File: src/rtl/pwm_multi.sv
// pwm_multi -- multi-channel PWM generator with double-buffered period/duty.
//
// A single free-running frame counter is shared by CH output lanes. Each lane
// compares the counter against its own active duty and registers the result.
// New period/duty values are captured into shadow registers by `load` and
// moved into the active set only at a frame boundary (wrap), so a frame is
// never built from a mix of old and new settings. While `en` is low a load
// writes the active set directly.
//
// Build option:
//   PWM_CENTER_ALIGN_EN  defined  -> up/down (center-aligned) counter, frame of
//                                    2*period cycles, wrap on reaching 1 going down.
//                        undefined -> edge-aligned sawtooth, frame of period+1.
//
// Ports:
//   clk          clock, all state on rising edge
//   rst_n        asynchronous active-low reset
//   en           run enable; low parks the counter at 0 and drives outputs low
//   period [CW]  requested terminal count
//   duty [CH*CW] requested duty, channel i in bits [i*CW +: CW]
//   load         one-cycle strobe capturing period/duty
//   pwm_out[CH]  registered PWM outputs
//   pending      shadow values waiting for the next wrap
//   period_tick  one-cycle pulse in the first cycle (cnt==0) of a new frame

// Per-channel duty storage and comparator.
module pwm_multi_lane #(
  parameter int CW = 8
) (
  input  logic          clk,
  input  logic          rst_n,
  input  logic          en,
  input  logic [CW-1:0] cnt,
  input  logic [CW-1:0] duty_in,
  input  logic          sh_wr,   // capture duty_in into shadow
  input  logic          act_new, // write duty_in straight into active
  input  logic          act_sh,  // promote shadow into active
  output logic          pwm
);
  logic [CW-1:0] sh_duty, act_duty;

  always_ff @(posedge clk or negedge rst_n) begin
    if (!rst_n) begin
      sh_duty  <= '0;
      act_duty <= '0;
      pwm      <= 1'b0;
    end else begin
      if (sh_wr)        sh_duty  <= duty_in;
      if (act_new)      act_duty <= duty_in;
      else if (act_sh)  act_duty <= sh_duty;
      // Full-width unsigned compare: duty 0 never fires, duty > period always fires.
      pwm <= en && (cnt < act_duty);
    end
  end
endmodule

module pwm_multi #(
  parameter int CH         = 4,
  parameter int CW         = 8,
  parameter int DEF_PERIOD = 99
) (
  input  logic             clk,
  input  logic             rst_n,
  input  logic             en,
  input  logic [CW-1:0]    period,
  input  logic [CH*CW-1:0] duty,
  input  logic             load,
  output logic [CH-1:0]    pwm_out,
  output logic             pending,
  output logic             period_tick
);
  localparam logic [CW-1:0] DEF_P = CW'(DEF_PERIOD);
  localparam logic [CW-1:0] ONE   = CW'(1);

  logic [CH-1:0][CW-1:0] duty_v;
  logic [CW-1:0]         cnt, act_period, sh_period;
  logic                  wrap;
  logic                  sh_wr, act_new, act_sh;

  assign duty_v = duty;

  // Load routing. A load that lands on a wrap (or while stopped) goes straight
  // to active; the shadow is written too so it never holds stale values.
  assign sh_wr   = load;
  assign act_new = load && (!en || wrap);
  assign act_sh  = wrap && pending && !load;

`ifdef PWM_CENTER_ALIGN_EN
  logic dir_dn;

  // Period 0 wraps every cycle; period 1 wraps at the top (1) since there is
  // no down leg; otherwise wrap when reaching 1 on the way down.
  assign wrap = en && ((act_period == '0) ||
                       ((cnt == ONE) && (dir_dn || (act_period == ONE))));

  always_ff @(posedge clk or negedge rst_n) begin
    if (!rst_n) begin
      cnt    <= '0;
      dir_dn <= 1'b0;
    end else if (!en || wrap) begin
      cnt    <= '0;
      dir_dn <= 1'b0;
    end else if (!dir_dn && (cnt == act_period)) begin
      cnt    <= cnt - ONE;
      dir_dn <= 1'b1;
    end else if (dir_dn) begin
      cnt    <= cnt - ONE;
    end else begin
      cnt    <= cnt + ONE;
    end
  end
`else
  assign wrap = en && (cnt == act_period);

  // cnt never exceeds act_period (period only changes at wrap or while
  // stopped with cnt=0), so the increment cannot overflow.
  always_ff @(posedge clk or negedge rst_n) begin
    if (!rst_n)            cnt <= '0;
    else if (!en || wrap)  cnt <= '0;
    else                   cnt <= cnt + ONE;
  end
`endif

  always_ff @(posedge clk or negedge rst_n) begin
    if (!rst_n) begin
      sh_period   <= DEF_P;
      act_period  <= DEF_P;
      pending     <= 1'b0;
      period_tick <= 1'b0;
    end else begin
      period_tick <= wrap;
      if (sh_wr)        sh_period  <= period;
      if (act_new)      act_period <= period;
      else if (act_sh)  act_period <= sh_period;
      // A direct write while stopped supersedes anything still queued.
      if (!en) begin
        if (load) pending <= 1'b0;
      end else if (wrap) begin
        pending <= 1'b0;
      end else if (load) begin
        pending <= 1'b1;
      end
    end
  end

  for (genvar g = 0; g < CH; g++) begin : g_lane
    pwm_multi_lane #(.CW(CW)) u_lane (
      .clk     (clk),
      .rst_n   (rst_n),
      .en      (en),
      .cnt     (cnt),
      .duty_in (duty_v[g]),
      .sh_wr   (sh_wr),
      .act_new (act_new),
      .act_sh  (act_sh),
      .pwm     (pwm_out[g])
    );
  end
endmodule

File: config.mk
export PLATFORM = asap7
export DESIGN_NAME = pwm_multi
export DESIGN_NICKNAME = d
export VERILOG_FILES = /design/src/rtl/pwm_multi.sv
export SDC_FILE = /design/constraint.sdc
export NUM_CORES = 1
export LEC_CHECK = 0
export ABC_AREA = 1
export BUFFER_PORTS_ARGS = -buffer_cell BUFx2_ASAP7_75t_R
export CAP_MARGIN = 0
export CORE_UTILIZATION = 55
export CORNER = TC
export DETAILED_ROUTE_END_ITERATION = 8
export GPL_ROUTABILITY_DRIVEN = 0
export PLACE_DENSITY = 0.79
export SYNTH_ARGS = -nofsm -noshare
export SYNTH_HDL_FRONTEND = slang
export SYNTH_SLANG_ARGS = --single-unit
File: constraint.sdc
# times in ps, capacitances in fF
create_clock -name clk -period 250 [get_ports clk]
set_input_delay 12.5 -clock clk [delete_from_list [all_inputs] [get_ports clk]]
set_output_delay 12.5 -clock clk [all_outputs]
set_load 2 [all_outputs]
File: asap7_excerpts/config.mk
# From asap7/config.mk (excerpt)
# The design's config.mk overrides what is set with ?=.
export DONT_USE_CELLS          = *x1p*_ASAP7* *xp*_ASAP7*
export DONT_USE_CELLS          += SDF* ICG*
export IO_PLACER_H             ?= M4
export IO_PLACER_V             ?= M5
export PLACE_DENSITY ?= 0.60
export MIN_ROUTING_LAYER       ?= M2
export MIN_CLK_ROUTING_LAYER   ?= M4
export MAX_ROUTING_LAYER       ?= M7
File: asap7_excerpts/tech.lef
# From asap7/lef/asap7_tech_1x_201209.lef (excerpt)
LAYER M2
  TYPE ROUTING ;
  DIRECTION HORIZONTAL ;
  WIDTH 0.018 ;
  PITCH 0.045 0.036 ;
END M2
LAYER M3
  TYPE ROUTING ;
  DIRECTION VERTICAL ;
  PITCH 0.036 ;
  WIDTH 0.018 ;
END M3
LAYER M4
  TYPE ROUTING ;
  DIRECTION HORIZONTAL ;
  PITCH 0.048 ;
  WIDTH 0.024 ;
END M4
LAYER M5
  TYPE ROUTING ;
  DIRECTION VERTICAL ;
  PITCH 0.048 ;
  WIDTH 0.024 ;
END M5
LAYER M6
  TYPE ROUTING ;
  DIRECTION HORIZONTAL ;
  PITCH 0.064 ;
  WIDTH 0.032 ;
END M6
LAYER M7
  TYPE ROUTING ;
  DIRECTION VERTICAL ;
  PITCH 0.064 ;
  WIDTH 0.032 ;
  TYPE ROUTING ;
  DIRECTION VERTICAL ;
END M7
# From asap7/lef/asap7sc7p5t_28_R_1x_220121a.lef (excerpt)
SITE asap7sc7p5t
  CLASS CORE ;
  SIZE 0.054 BY 0.270 ;
END asap7sc7p5t
File: asap7_excerpts/setRC.tcl
# From asap7/setRC.tcl (excerpt)
# Resistance in kohm and capacitance in fF, per um of wire. Final timing uses extracted values instead.
set_layer_rc -layer M2 -resistance 4.62311E-02 -capacitance 1.84542E-01
set_layer_rc -layer M3 -resistance 3.63251E-02 -capacitance 1.53955E-01
set_layer_rc -layer M4 -resistance 2.03083E-02 -capacitance 1.89434E-01
set_layer_rc -layer M5 -resistance 1.93005E-02 -capacitance 1.71593E-01
set_layer_rc -layer M6 -resistance 1.18619E-02 -capacitance 1.76146E-01
set_layer_rc -layer M7 -resistance 1.25311E-02 -capacitance 1.47030E-01
set_wire_rc -signal -resistance 3.23151E-02 -capacitance 1.73323E-01
set_wire_rc -clock -resistance 5.13971E-02 -capacitance 1.44549E-01
File: asap7_excerpts/cells.lib
/* Parts of the Liberty data used for synthesis and timing (excerpt, values as in the source). It
   holds, for a selection of cell families, the type with the most instances after synthesis (run
   1). It also covers part of the worst setup path after synthesis (run 1). Delay tables are given
   for some arcs of that path. Further tables are examples, with their first few index points only.
   Units and nominal conditions, the same in each file, are given once. Everything else is left out.
   */
/* asap7/lib/NLDM/asap7sc7p5t_AO_RVT_TT_nldm_211120.lib.gz */
library (asap7sc7p5t_AO_RVT_TT_nldm_211120) {
  delay_model : table_lookup;
  capacitive_load_unit (1,ff);
  leakage_power_unit : "1pW";
  time_unit : "1ps";
  voltage_unit : "1V";
  nom_temperature : 25;
  nom_voltage : 0.7;
  operating_conditions (PVT_0P7V_25C) {
    process : 1;
    temperature : 25;
    voltage : 0.7;
  }
  lu_table_template (delay_template_7x7_x1) {
    variable_1 : input_net_transition;
    variable_2 : total_output_net_capacitance;
  }
  power_lut_template (power_template_7x7_x1) {
    variable_1 : input_transition_time;
    variable_2 : total_output_net_capacitance;
  }
  cell (AOI21x1_ASAP7_75t_R) {
    area : 0.11664;
    leakage_power () {
      value : 126.959;
    }
    pin (Y) {
      direction : output;
      function : "(!A1 * !B) + (!A2 * !B)";
      max_capacitance : 23.04;
      timing () {
        related_pin : "A1";
        timing_sense : negative_unate;
        timing_type : combinational;
        cell_rise (delay_template_7x7_x1) {
          index_1 ("5, 10, 20, 40, 80, 160, 320");
          index_2 ("0.36, 0.72, 1.44, 2.88, 5.76, 11.52, 23.04");
          values ( \
            "8.22399, 9.76198, 12.7172, 18.4167, 29.631, 51.928, 96.4664", \
            "9.4793, 11.0027, 13.9756, 19.7324, 31.0021, 53.3398, 97.9314", \
            "11.3523, 13.1862, 16.4899, 22.2574, 33.635, 56.0495, 100.545", \
            "14.0244, 16.2676, 20.1967, 27.066, 38.7575, 61.2457, 105.968", \
            "17.652, 20.5983, 25.655, 34.1031, 48.176, 71.9546, 116.575", \
            "22.6712, 26.352, 33.1994, 44.1674, 61.6613, 90.2957, 138.16", \
            "30.0148, 35.0415, 43.6457, 58.3242, 81.2766, 117.094, 175.025" \
          );
        }
      }
      internal_power () {
        related_pin : "B";
        when : "(!A1 * !A2)";
        rise_power (power_template_7x7_x1) {
          index_1 ("5, 10");
          index_2 ("0.36, 0.72");
          values ( \
            "0.253657, 0.257604", \
            "0.247912, 0.252821" \
          );
        }
      }
    }
    pin (A1) {
      direction : input;
      capacitance : 1.11252;
    }
    pin (A2) {
      direction : input;
      capacitance : 0.963289;
    }
    pin (B) {
      direction : input;
      capacitance : 1.13437;
    }
  }
}
/* asap7/lib/NLDM/asap7sc7p5t_INVBUF_RVT_TT_nldm_220122.lib.gz */
library (asap7sc7p5t_INVBUF_RVT_TT_nldm_211120) {
  lu_table_template (delay_template_7x7_x1) {
    variable_1 : input_net_transition;
    variable_2 : total_output_net_capacitance;
  }
  cell (BUFx6f_ASAP7_75t_R) {
    area : 0.1458;
    pin (Y) {
      direction : output;
      function : "A";
      max_capacitance : 184.32;
      timing () {
        related_pin : "A";
        timing_sense : positive_unate;
        timing_type : combinational;
        cell_rise (delay_template_7x7_x1) {
          index_1 ("5, 10, 20, 40, 80, 160, 320");
          index_2 ("2.88, 5.76, 11.52, 23.04, 46.08, 92.16, 184.32");
          values ( \
            "14.6889, 17.1104, 21.3629, 29.3102, 44.8283, 75.684, 137.297", \
            "16.4199, 18.8364, 23.095, 31.0416, 46.5694, 77.4367, 139.047", \
            "19.7255, 22.1322, 26.3731, 34.3126, 49.7557, 80.5637, 142.182", \
            "24.7103, 27.1907, 31.4782, 39.4574, 54.9336, 85.8037, 147.427", \
            "31.5073, 34.1041, 38.4662, 46.4557, 61.9693, 92.7839, 154.335", \
            "40.4254, 43.3018, 47.886, 55.9021, 71.342, 102.21, 164.215", \
            "51.7087, 55.0676, 60.1395, 68.4044, 83.7605, 114.497, 176.085" \
          );
        }
      }
    }
    pin (A) {
      direction : input;
      capacitance : 1.20287;
    }
  }
  cell (INVx1_ASAP7_75t_R) {
    area : 0.04374;
    leakage_power () {
      value : 51.1588;
    }
    pin (Y) {
      direction : output;
      function : "!A";
      max_capacitance : 46.08;
    }
    pin (A) {
      direction : input;
      capacitance : 0.619928;
    }
  }
}
/* asap7/lib/NLDM/asap7sc7p5t_SEQ_RVT_TT_nldm_220123.lib */
library (asap7sc7p5t_SEQ_RVT_TT_nldm_220123) {
  power_lut_template (passive_power_template_7x1) {
    variable_1 : input_transition_time;
  }
  cell (DFFASRHQNx1_ASAP7_75t_R) {
    area : 0.37908;
    leakage_power () {
      value : 288.555;
    }
    pin (QN) {
      direction : output;
      function : "IQN";
      max_capacitance : 46.08;
    }
    pin (CLK) {
      direction : input;
      capacitance : 0.462899;
      internal_power () {
        when : "(!D * !RESETN * !SETN * !QN)";
        rise_power (passive_power_template_7x1) {
          index_1 ("5, 10");
          values ( \
            "0.267014, 0.264108" \
          );
        }
      }
    }
    pin (D) {
      direction : input;
      capacitance : 0.561679;
    }
    pin (RESETN) {
      direction : input;
      capacitance : 0.73979;
    }
    pin (SETN) {
      direction : input;
      capacitance : 1.07945;
    }
    ff (IQN,IQNN) {
      clear : "!SETN";
      clocked_on : "CLK";
      next_state : "!D";
      preset : "!RESETN";
    }
  }
}
/* asap7/lib/NLDM/asap7sc7p5t_SIMPLE_RVT_TT_nldm_211120.lib.gz */
library (asap7sc7p5t_SIMPLE_RVT_TT_nldm_211120) {
  lu_table_template (delay_template_7x7_x1) {
    variable_1 : input_net_transition;
    variable_2 : total_output_net_capacitance;
  }
  cell (NOR2x1_ASAP7_75t_R) {
    area : 0.08748;
    pin (Y) {
      direction : output;
      function : "(!A * !B)";
      max_capacitance : 46.08;
      timing () {
        related_pin : "A";
        timing_sense : negative_unate;
        timing_type : combinational;
        cell_fall (delay_template_7x7_x1) {
          index_1 ("5, 10, 20, 40, 80, 160, 320");
          index_2 ("0.72, 1.44, 2.88, 5.76, 11.52, 23.04, 46.08");
          values ( \
            "8.83461, 11.2902, 16.0554, 25.5098, 44.2262, 81.657, 156.35", \
            "10.4794, 12.9493, 17.715, 27.2421, 45.9406, 83.2895, 157.99", \
            "13.661, 16.4268, 21.2972, 30.6636, 49.3392, 86.7716, 161.498", \
            "18.1092, 21.9899, 28.065, 37.7846, 56.781, 93.8669, 168.34", \
            "24.4864, 29.4085, 37.7984, 50.833, 71.2877, 108.57, 182.611", \
            "33.0952, 39.8485, 51.2644, 69.1063, 96.1583, 137.733, 211.773", \
            "45.3213, 54.3711, 69.6452, 93.8672, 130.264, 186.34, 269.013" \
          );
        }
      }
    }
    pin (A) {
      direction : input;
      capacitance : 1.00136;
    }
    pin (B) {
      direction : input;
      capacitance : 1.01718;
    }
  }
}
Cells and area after synthesis (run 1), for the excerpt's cell types

Cells by type:

| cell type                     | count | area (µm²) |
|---|---|---|
| DFFASRHQNx1                   | 94    | 35.634 |
| INVx1                         | 81    | 3.543 |
| AOI21x1                       | 52    | 6.065 |
| NOR2x1                        | 46    | 4.024 |
| BUFx6f                        | 8     | 1.166 |
| types not in the excerpt (27) | 282   | 32.426 |
| all cells                     | 563   | 82.858 |

Slew, load and delay along the worst setup path after synthesis (run 1)

No wires, ideal clock.

Path type: reg2reg
Clock arrival at the launching flip-flop: 0.0 ps

Arc by arc:

| cell type   | arc     | transitions | input transition (ps) | fanout | load (fF) | arc delay (ps) | output arrival (ps) |
|---|---|---|---|---|---|---|---|
| DFFASRHQNx1 | CLK->QN | rise->fall  | 0.0                   | 4      | 3.59      | 68.8           | 68.8 |
| XOR2x2      | B->Y    | fall->rise  | 42.7                  | 1      | 0.96      | 42.9           | 111.7 |
| NOR2x1      | A->Y    | rise->fall  | 11.3                  | 2      | 1.42      | 13.3           | 125.0 |
| AND2x2      | A->Y    | fall->fall  | 15.5                  | 2      | 2.07      | 25.1           | 150.2 |
| AOI21x1     | A1->Y   | fall->rise  | 12.1                  | 9      | 7.58      | 38.6           | 188.8 |
| BUFx6f      | A->Y    | rise->rise  | 72.2                  | 10     | 9.57      | 35.6           | 224.4 |
| OAI21x1     | A2->Y   | rise->fall  | 20.0                  | 1      | 1.25      | 12.9           | 237.3 |
| OAI21x1     | B->Y    | fall->rise  | 18.1                  | 1      | 0.56      | 9.1            | 246.4 |

Arrival time: 246.4 ps
Data required time: 225.1 ps
Slack: -21.3 ps

==> metrics.txt, run 1 <==
Core Box Area=148.3 um2; Pleak=around 0.072 uW; routed wl M3=880 um; Layout Nets=887; area grow syn2layout=27.77%; I/O Pins=50; f_max=3646 MHz; Required @ worst endpoint=300 ps; htree depth=3; Seq cells post-synth=94; max-slew violation count=0; Worst Hold Class=input pin to flip-flop; die area=203.7 um2; mapped cell area=~83 um2; clock sink total=94; Max-Cap Viols=0; Worst-Skew Late Latency=67 ps; final hold violation count=0; clock root buffer=BUFx4; number of I/O port buffers=just under 50; first-pass GRT wire length=2749 um; final setup fails=49; most common cell in the netlist=DFFASRHQNx1; hpwl dp=1128 um; GRT Total Usage=0.1034; CTS tree=built; grt ovf=0; clock skew=4.707 ps; routed len/inst=1.760 um; final period utilization=1.097; Fillers=638; CP arrival=between 300 and 400 ps; CTS buffer count=9; status=complete, but fails checks; CP Max Fanout=16; WL M4=between 150 and 200 um; synthesized instance count=563; antenna viol nets, final=0; Hold Worst Slack=4.648 ps; Yosys top cell by area=DFFASRHQNx1; Slew @ Worst Pin=139.7 ps; Synth Warn #=1; ant diodes=0; DR iter-0 viols=90; Initial Util=0.5588; worst setup margin=-24.30 ps; FP Rows=45; Vias=5862; ys async rst share=1.000; post-route setup TNS=-893.3 ps; total chip power=roughly 1100 uW; # DRC=0; Post-synth top flop=DFFASRHQNx1; Slew HR=0.5634; Critical Path End Type=flip-flop; Die Y=14.27 um; peak supply drop=between 0.003 and 0.004 V; Synth top cells by count=DFFASRHQNx1, INVx1, AOI21x1, OAI21x1, NOR2x1; vias per cell=6.249; post-synthesis sequential area ratio=0.4301; Setup CP Type=flip-flop to flip-flop; share of cells above drive strength 1=0.4021; Tmin final=274.3 ps; vias in the first global route=~5800; Reg clk slew, reported paths=30 ps; failing checks=negative setup slack; post-synth cell types=32; routed length on M2=between 500 and 600 um; Routed WL=~1700 um; cell area after placement=94.65 um2; final instance area=roughly 110 um2; Max Root-Sink Buffers=2; startpoint types=flip-flop; dominant cells by area after synthesis=DFFASRHQNx1, AOI21x1, OAI21x1, NOR2x2, NOR2x1; Detailed Routing Iterations Pass 1=4; RSZ-0062 raised after global routing=yes; worst slack at placement=-22.02 ps; top cell type's share of synthesized area=0.4301; Power Dens Cells=10570 mW/mm2; die width=roughly 14 um; Avg Cell Area, Syn=0.1472 um2; pin count of the biggest net entering global routing=47
[metal layers]
metal	up-vias	part of all wire	track usage
M7	-	0	0
M6	0	0	0
M5	0	0.040	0.04305
M4	56	0.092	0.02237
M3	355	0.53	0.2144
M2	3215	0.33	0.2251
M1	2236	-	-
[logic make-up (layout without fill, tap and decap cells)]
family | count (synthesis) | in the layout | share of synthesized area
XOR/XNOR | 16 | 16 | 0.03203
AO/OA/AOI/OAI | 158 | 158 | 0.2129
other | 1 | 94 | 0.0005279
buffers and inverters | 121 | 313 | 0.09045
adder cells (fa/ha/maj) | 5 | 5 | 0.007918
flip-flops | 94 | 94 | 0.4301
AND/OR/NAND/NOR | 168 | 168 | 0.2261
[placed cells by master, fill, tap and decap left out, types with 2 or more instances in the layout]
| cell type | synthesis | routed |
|---|---|---|
| AO22x1 | 4 | 4 |
| NOR3x1 | 2 | 2 |
| NOR2x2 | 40 | 43 |
| BUFx4 | 0 | 9 |
| OR2x2 | 19 | 19 |
| TIEHIx1 | 1 | 94 |
| OA21x2 | 20 | 20 |
| XNOR2x2 | 8 | 8 |
| AO21x1 | 24 | 23 |
| OA211x2 | 3 | 3 |
| NAND2x1 | 24 | 23 |
| AND2x2 | 2 | 2 |
| AOI21x1 | 52 | 52 |
| MAJx2 | 5 | 5 |
| XOR2x1 | 6 | 6 |
| XOR2x2 | 2 | 2 |
| DFFASRHQNx1 | 94 | 94 |
| NAND3x1 | 19 | 19 |
| AND3x1 | 11 | 11 |
| NAND2x2 | 1 | 2 |
| INVx1 | 81 | 78 |
| AOI211x1 | 2 | 2 |
| INVx3 | 0 | 3 |
| NOR2x1 | 46 | 43 |
| INVx2 | 2 | 3 |
| BUFx2 | 23 | 154 |
| BUFx3 | 4 | 40 |
| BUFx10 | 0 | 3 |
| BUFx6f | 8 | 19 |
| OR3x1 | 3 | 3 |
| BUFx12f | 2 | 2 |
| OAI21x1 | 52 | 52 |
[cell type report]
| class | count | area (um2) | share of cell area |
|---|---|---|---|
| timing repair buffer | 214 | 17.95 | 0.1695 |
| tap | 90 | 2.624 | 0.02479 |
| multi-input combinational | 347 | 39.93 | 0.3772 |
| tie | 94 | 4.112 | 0.03884 |
| inverter | 83 | 3.732 | 0.03526 |
| clock inverter | 3 | 0.2770 | 0.002617 |
| sequential | 94 | 35.63 | 0.3366 |
| clock buffer | 13 | 1.604 | 0.01515 |
[final timing paths]
kind / start / end / slack (ps) / cells after the start
max in group asynchronous: rst_n / act_period[0]$_DFFE_PN1P_ / 134 / 5
max reg2reg: cnt[6]$_DFF_PN0_ / g_lane[3].u_lane.act_duty[6]$_DFFE_PN0P_ / -24 / 7
min in group asynchronous: rst_n / g_lane[0].u_lane.act_duty[3]$_DFFE_PN0P_ / 13 / 5
max: cnt[6]$_DFF_PN0_ / g_lane[3].u_lane.act_duty[6]$_DFFE_PN0P_ / -24 / 7
min: load / g_lane[3].u_lane.sh_duty[5]$_DFFE_PN0P_ / 5 / 3
min reg2reg: sh_period[5]$_DFFE_PN1P_ / act_period[5]$_DFFE_PN1P_ / 66 / 3
[report_power, final]
group	total, uW	switching (uW)	internal [uW]
clock network	279	154	125
logic	378	211	167
registers	462	39.2	423
[per-stage QoR]
step	cells	util
6_report	938	0.7140
5_1_grt	938	0.7140
4_1_cts	925	0.7068
3_5_place_dp	806	0.6383
3_3_place_gp	806	0.6383
2_1_floorplan	656	-
[flip-flops by register name, summed over array words and instances, names as in the netlist]
signal,flops
period_tick,1
act_period,8
g_lane.u_lane.pwm,4
g_lane.u_lane.sh_duty,32
g_lane.u_lane.act_duty,32
cnt,8
sh_period,8
pending,1
[worst max-delay path, stage by stage, from the launching register on]
cell and delay (ps):
DFFASRHQNx1 71, XOR2x1 33, NOR2x1 15, NAND2x1 15, OAI21x1 31, BUFx3 48
AOI21x1 23, NOR2x2 13
[timing repair]
action | CTS | global route
pin swaps | 6 | 13
hold buffers | 92 | 12
cloned | 3 | 1
endpoints found under the hold margin | 115 | 12
setup buffers | 8 | 2
setup endpoints to repair | 49 | 51
gates resized for setup | 17 | 3
No activity file was read; power rests on OpenSTA's default activity.
==> run 2, diff against run 1 <==
- RECOVER_POWER: unset -> 100
==> metrics.txt, run 2 (synthesis results as in run 1) <==
die area=203.7 um2 (unchanged); Reg clk slew, reported paths=29 ps (about the same); clock sink total=94 (unchanged); RR Startpoint=cnt[6]$_DFF_PN0_; reg2reg setup slack=-23 ps (about the same); Slew HR=0.5638 (about the same); ant diodes=0 (unchanged); vias per cell=6.262 (+0.20%); I/O Pins=50 (unchanged); CP arrival=323 ps (about the same); f_max=3661 MHz (+0.41%); Reg2Reg Depth=8 (+1); Die Y=14.27 um (unchanged); clock root buffer=BUFx4; critical-path cell list=XOR2x1 -> NOR2x1 -> NAND2x1 -> OAI21x1 -> BUFx6f -> BUFx3 -> AOI21x1 -> NOR2x2; antenna viol nets, final=0 (unchanged); CP max-delay cell=DFFASRHQNx1; FF+latch area=35.63 um2 (unchanged); CTS buffer count=9 (unchanged); Slew @ Worst Pin=139.6 ps (-0.1363 ps); Hold Path Origin=load; Power Dens Cells=10580 mW/mm2 (about the same); Worst path max stage delay=71 ps (about the same); CTS tree=built; Worst-Skew Late Latency=68 ps (about the same); Setup CP Type=flip-flop to flip-flop; Critical Path End Type=flip-flop; Tmin final=273.2 ps (-1.119 ps); Detailed Routing Iterations Pass 1=4 (unchanged); Routed WL=1656 um (+0.30%); max-slew violation count=0 (unchanged); status=complete, but fails checks; most common cell after layout, fill and taps aside=BUFx2; routed len/inst=1.765 um (+0.30%); hpwl dp=1128 um (unchanged); grt ovf=0 (unchanged); peak supply drop=0.003226 V (-0.39%); first-pass GRT wire length=2749 um (unchanged); area grow syn2layout=27.56%; # DRC=0 (unchanged); Initial Util=0.5588 (unchanged); FP Rows=45 (unchanged); final instance area=105.7 um2 (-0.17%); Required @ worst endpoint=300 ps (about the same); hold path depth=3 (unchanged); vias in the first global route=5777 (unchanged); Fillers=641 (+0.47%); FF-to-FF End=act_period[0]$_DFFE_PN1P_; Finished Core Util=0.7128 (-0.001180); cell area after placement=94.65 um2 (unchanged); Max Root-Sink Buffers=2 (unchanged); final period utilization=1.093 (-0.004474); pin count of the biggest net entering global routing=47 (unchanged); WP buf/inv=2 (+1); clock skew=4.680 ps (-0.02709 ps); CP delay by family, top=flip-flops; share of cells above drive strength 1=0.4021 (unchanged); Worst Hold Class=input pin to flip-flop; final hold violation count=0 (unchanged); end of the worst hold path=g_lane[3].u_lane.sh_duty[5]$_DFFE_PN0P_; Vias=5874 (+0.20%); startpoint types=flip-flop; die width=14.27 um (unchanged); htree depth=3 (unchanged); number of I/O port buffers=49 (unchanged); CP Max Fanout=6 (-10); failing checks=negative setup slack; most frequent cells in the layout=BUFx2, DFFASRHQNx1, TIEHIx1; GRT Total Usage=0.1034 (unchanged); DR iter-0 viols=88 (-2.2%); Multi-input gate area=39.93 um2 (unchanged); Largest regs=g_lane.u_lane.act_duty: 32 flops, g_lane.u_lane.sh_duty: 32 flops; Core Box Area=148.3 um2 (unchanged); final setup fails=49 (unchanged); Max-Cap Viols=0 (unchanged); RSZ-0062 raised after global routing=yes; Layout Nets=887 (unchanged); worst setup margin=-23.18 ps (+1.119 ps); Pleak=0.07188 uW (-0.55%)
## run 2: changes by cell type in the layout (fill, tap and decap cells not counted)
cell / before / now
BUFx3: 40 / 33
BUFx2: 154 / 162
BUFx6f: 19 / 18
## run 2: layout make-up
class / count / share of cell area
Multi-Input combinational cell: 347 / 0.3778
Sequential cell: 94 / 0.3372
Timing Repair Buffer: 214 / 0.1682
Tie cell: 94 / 0.03890
Inverter: 83 / 0.03532
Tap cell: 90 / 0.02483
Clock buffer: 13 / 0.01517
Clock inverter: 3 / 0.002621
## run 2: how the worst max path moves through the flow
| stage | startpoint | endpoint | slack (ps) | cells past startpoint |
|---|---|---|---|---|
| 2_1_floorplan | cnt[0]$_DFF_PN0_ | act_period[7]$_DFFE_PN0P_ | -19 | 7 |
| 4_1_cts | cnt[3]$_DFF_PN0_ | g_lane[3].u_lane.act_duty[2]$_DFFE_PN0P_ | -21 | 8 |
| 3_5_place_dp | cnt[6]$_DFF_PN0_ | g_lane[3].u_lane.act_duty[2]$_DFFE_PN0P_ | -22 | 8 |
| 3_3_place_gp | act_period[0]$_DFFE_PN1P_ | g_lane[0].u_lane.act_duty[3]$_DFFE_PN0P_ | -15 | 8 |
| 5_1_grt | cnt[6]$_DFF_PN0_ | act_period[0]$_DFFE_PN1P_ | -32 | 8 |
| 6_report | cnt[6]$_DFF_PN0_ | act_period[0]$_DFFE_PN1P_ | -23 | 8 |
## run 2: what timing repair did
action	4_1_cts	5_1_grt
hold buffers	92	12
cloned	3	1
endpoints found under the hold margin	115	12
gates resized for setup	17	3
setup endpoints to repair	49	51
setup buffers	8	2
pin swaps	6	13
## run 2: worst min-delay path: stages
cell and delay (ps):
BUFx2 25, AO21x1 32, BUFx2 22
## run 2: where the power goes
part	leakage [uW]	switching (uW)	total (uW)	internal [uW]
logic	0.0529	211	377	166
clock network	0.00240	154	279	125
registers	0.0166	39.2	462	423
total	0.0719	404	1120	714
## run 2: through the flow
| stage | hold slack, ps | setup TNS [ps] | setup slack, ps | cells | power, uW |
|---|---|---|---|---|---|
| 4_1_cts | 0.03088 | -727.2 | -21.42 | 925 | 1114 |
| 5_1_grt | 0.1640 | -1289 | -32.08 | 938 | 1155 |
| 3_3_place_gp | 35.05 | -455.6 | -15.20 | 806 | 802.2 |
| 2_1_floorplan | -14.17 | -658.9 | -19.43 | 656 | 747.5 |
| 6_report | 4.760 | -872.0 | -23.18 | 938 | 1118 |
| 3_5_place_dp | 36.35 | -597.9 | -22.02 | 806 | 808.3 |
## run 2: layer usage
layer	global-route usage	part of all wire	up-vias	wire length (um)
M7	0	0	-	0
M6	0	0	0	0
M5	0.04305	0.040	0	67
M4	0.02237	0.092	58	152
M3	0.2144	0.53	361	881
M2	0.2251	0.33	3219	554
M1	-	-	2236	-
==> run 3, diff against run 2 <==
- CORE_UTILIZATION: 55 -> 56
- CTS_BUF_LIST: unset -> BUFx2_ASAP7_75t_R
- PLACE_DENSITY: 0.79 -> 0.91
==> metrics.txt, run 3 (synthesis results as in run 1) <==
status=complete, but fails checks; failing checks=negative setup slack; CP Launch Point=cnt[6]$_DFF_PN0_; Finished Core Util=0.7222 (+0.009417); vias per cell=6.429 (+2.7%); Max-Cap Viols=0 (unchanged); most common cell after layout, fill and taps aside=BUFx2; total chip power=1036 uW (-7.4%); clock skew=7.365 ps (+2.685 ps); Detailed Routing Iterations Pass 1=4 (unchanged); Clock power frac=0.191 (-0.059); share of cells above drive strength 1=0.3907 (-0.01144); final setup fails=49 (unchanged); Worst path max stage delay=76 ps (+4 ps); # DRC=0 (unchanged); Reg clk slew, reported paths=45 ps (+15 ps); hpwl dp=1117 um (-1.0%); Tmin final=282.9 ps (+9.748 ps); CP endpoint=act_period[1]$_DFFE_PN1P_; critical path depth=8 (unchanged); number of I/O port buffers=49 (unchanged); f_max=3535 MHz (-3.4%); RR Startpoint=cnt[6]$_DFF_PN0_; WP buf/inv=2 (unchanged); Worst Hold Class=input pin to flip-flop; antenna viol nets, final=0 (unchanged); max-slew violation count=0 (unchanged); CP delay by family, top=flip-flops; Power Dens Cells=9983 mW/mm2 (-5.6%); Comb pwr share=0.363 (+0.026); reg2reg setup slack=-33 ps (-10 ps); peak supply drop=0.002974 V (-7.8%); Routed WL=1702 um (+2.8%); Net Sw Power=399.7 uW (-1.1%); worst setup margin=-32.92 ps (-9.748 ps); grt ovf=0 (unchanged); vias in the first global route=5721 (-0.97%); GRT Total Usage=0.1090 (+0.005632); pin count of the biggest net entering global routing=55 (+17%); CP max-delay cell=DFFASRHQNx1; CTS buffer count=9 (unchanged); Hold Worst Slack=3.987 ps (-0.7732 ps); I/O Pins=50 (unchanged); Pleak=0.06837 uW (-4.9%); sequential power share=0.446 (+0.033); CP Max Fanout=8 (+2); clock root buffer=BUFx2; area grow syn2layout=25.25%; Setup CP Type=flip-flop to flip-flop; clock sink total=94 (unchanged); RSZ-0062 raised after global routing=yes; critical-path cell list=XOR2x1 -> NOR2x1 -> NAND2x1 -> OAI21x1 -> BUFx6f -> BUFx4f -> AOI21x1 -> NOR2x2; Initial Util=0.5766 (+0.01781); Multi-input gate area=39.82 um2 (-0.29%); final hold violation count=0 (unchanged); Sw Share=0.3858 (+0.02428); final period utilization=1.132 (+0.03899); CP arrival=334 ps (+11 ps); Critical Path End Type=flip-flop; post-route setup TNS=-1268 ps (-396.4 ps); Fillers=567 (-12%); FF-to-FF End=act_period[1]$_DFFE_PN1P_; FP Rows=44 (-2.2%); Max Root-Sink Buffers=2 (unchanged); Slew @ Worst Pin=196.8 ps (+57.19 ps); Vias=5947 (+1.2%); Die Y=14.16 um (-0.78%); die area=200.6 um2 (-1.5%); die width=14.16 um (-0.78%); Reg2Reg Depth=8 (unchanged); htree depth=3 (unchanged); DR iter-0 viols=114 (+30%); Core Box Area=143.7 um2 (-3.1%); first-pass GRT wire length=2767 um (+0.65%); Worst-Skew Late Latency=71 ps (+4 ps); Slew HR=0.3851 (-0.1787); routed len/inst=1.840 um (+4.2%); most frequent cells in the layout=BUFx2, DFFASRHQNx1, TIEHIx1; Required @ worst endpoint=301 ps (about the same); Largest regs=g_lane.u_lane.act_duty: 32 flops, g_lane.u_lane.sh_duty: 32 flops; ant diodes=0 (unchanged); FF+latch area=35.63 um2 (unchanged); P_int=636.3 uW (-11%); CTS tree=built; Layout Nets=876 (-1.2%); startpoint types=flip-flop
## run 3: cell types whose count changed in the layout (fill, tap and decap cells not counted), sizes merged
| cell | delta |
|---|---|
| INV | +2 |
| BUF | -13 |
## run 3: worst min path at each step
stage               start                                        to  slack (ps)  depth (start not counted)
global route         load                       pending$_DFFE_PN0P_           1                          5
CTS                 rst_n  g_lane[1].u_lane.act_duty[7]$_DFFE_PN0P_        0.03                          5
global placement    rst_n   g_lane[3].u_lane.sh_duty[7]$_DFFE_PN0P_          22                          1
detailed placement  rst_n   g_lane[0].u_lane.sh_duty[0]$_DFFE_PN0P_          22                          1
finish                 en  g_lane[3].u_lane.act_duty[3]$_DFFE_PN0P_           4                          5
floorplan           rst_n                 act_period[0]$_DFFE_PN1P_         -14                          0
## run 3: power by group through the flow
| stage | clock network [uW] | registers, uW | logic, uW |
|---|---|---|---|
| 4_1_cts | 197 | 460 | 368 |
| 6_report | 198 | 462 | 376 |
| 3_3_place_gp | 0 | 472 | 326 |
| 3_5_place_dp | 0 | 473 | 332 |
| 2_1_floorplan | 0 | 466 | 281 |
| 5_1_grt | 211 | 464 | 394 |
## run 3: what timing repair did
action,in CTS,in global routing
endpoints found under the hold margin,180,16
pin swaps,10,2
resized for setup,10,7
setup endpoints to repair,52,48
gates cloned,1,2
hold buffers,107,1
setup buffers,0,2
## run 3: worst reg2reg max path, delay by kind of cell, from the launching register on
family | cells | stage delay (ps)
compound gates | 2 | 47
flops | 1 | 76
simple gates | 3 | 47
buf+inv | 2 | 62
xor+xnor | 1 | 33
## run 3: metal layers
metal	track usage	vias to the layer above	routed length (um)	share of wire
M4	0.02095	58	176	0.10
M1	-	2215	-	-
M2	0.2359	3271	528	0.31
M6	0	0	0	0
M3	0.2363	403	928	0.55
M7	0	-	0	0
M5	0.03762	0	69	0.041
## run 3: area by class of cell
cell class                      instances  share of cell area
Tie cell                               94             0.03962
Clock buffer                           11            0.007727
Sequential cell                        94              0.3434
Timing Repair Buffer                  203              0.1621
Multi-Input combinational cell        347              0.3837
Inverter                               83             0.03554
Clock inverter                          5            0.003231
Tap cell                               88             0.02473
## run 3: stage by stage
stage	setup WS, ps	std cells	cell area (um2)
floorplan	-19.43	656	86.93
global placement	-12.52	796	93.79
detailed placement	-19.90	796	93.79
CTS	-27.05	920	103.3
global route	-42.24	925	103.8
finish	-32.92	925	103.8
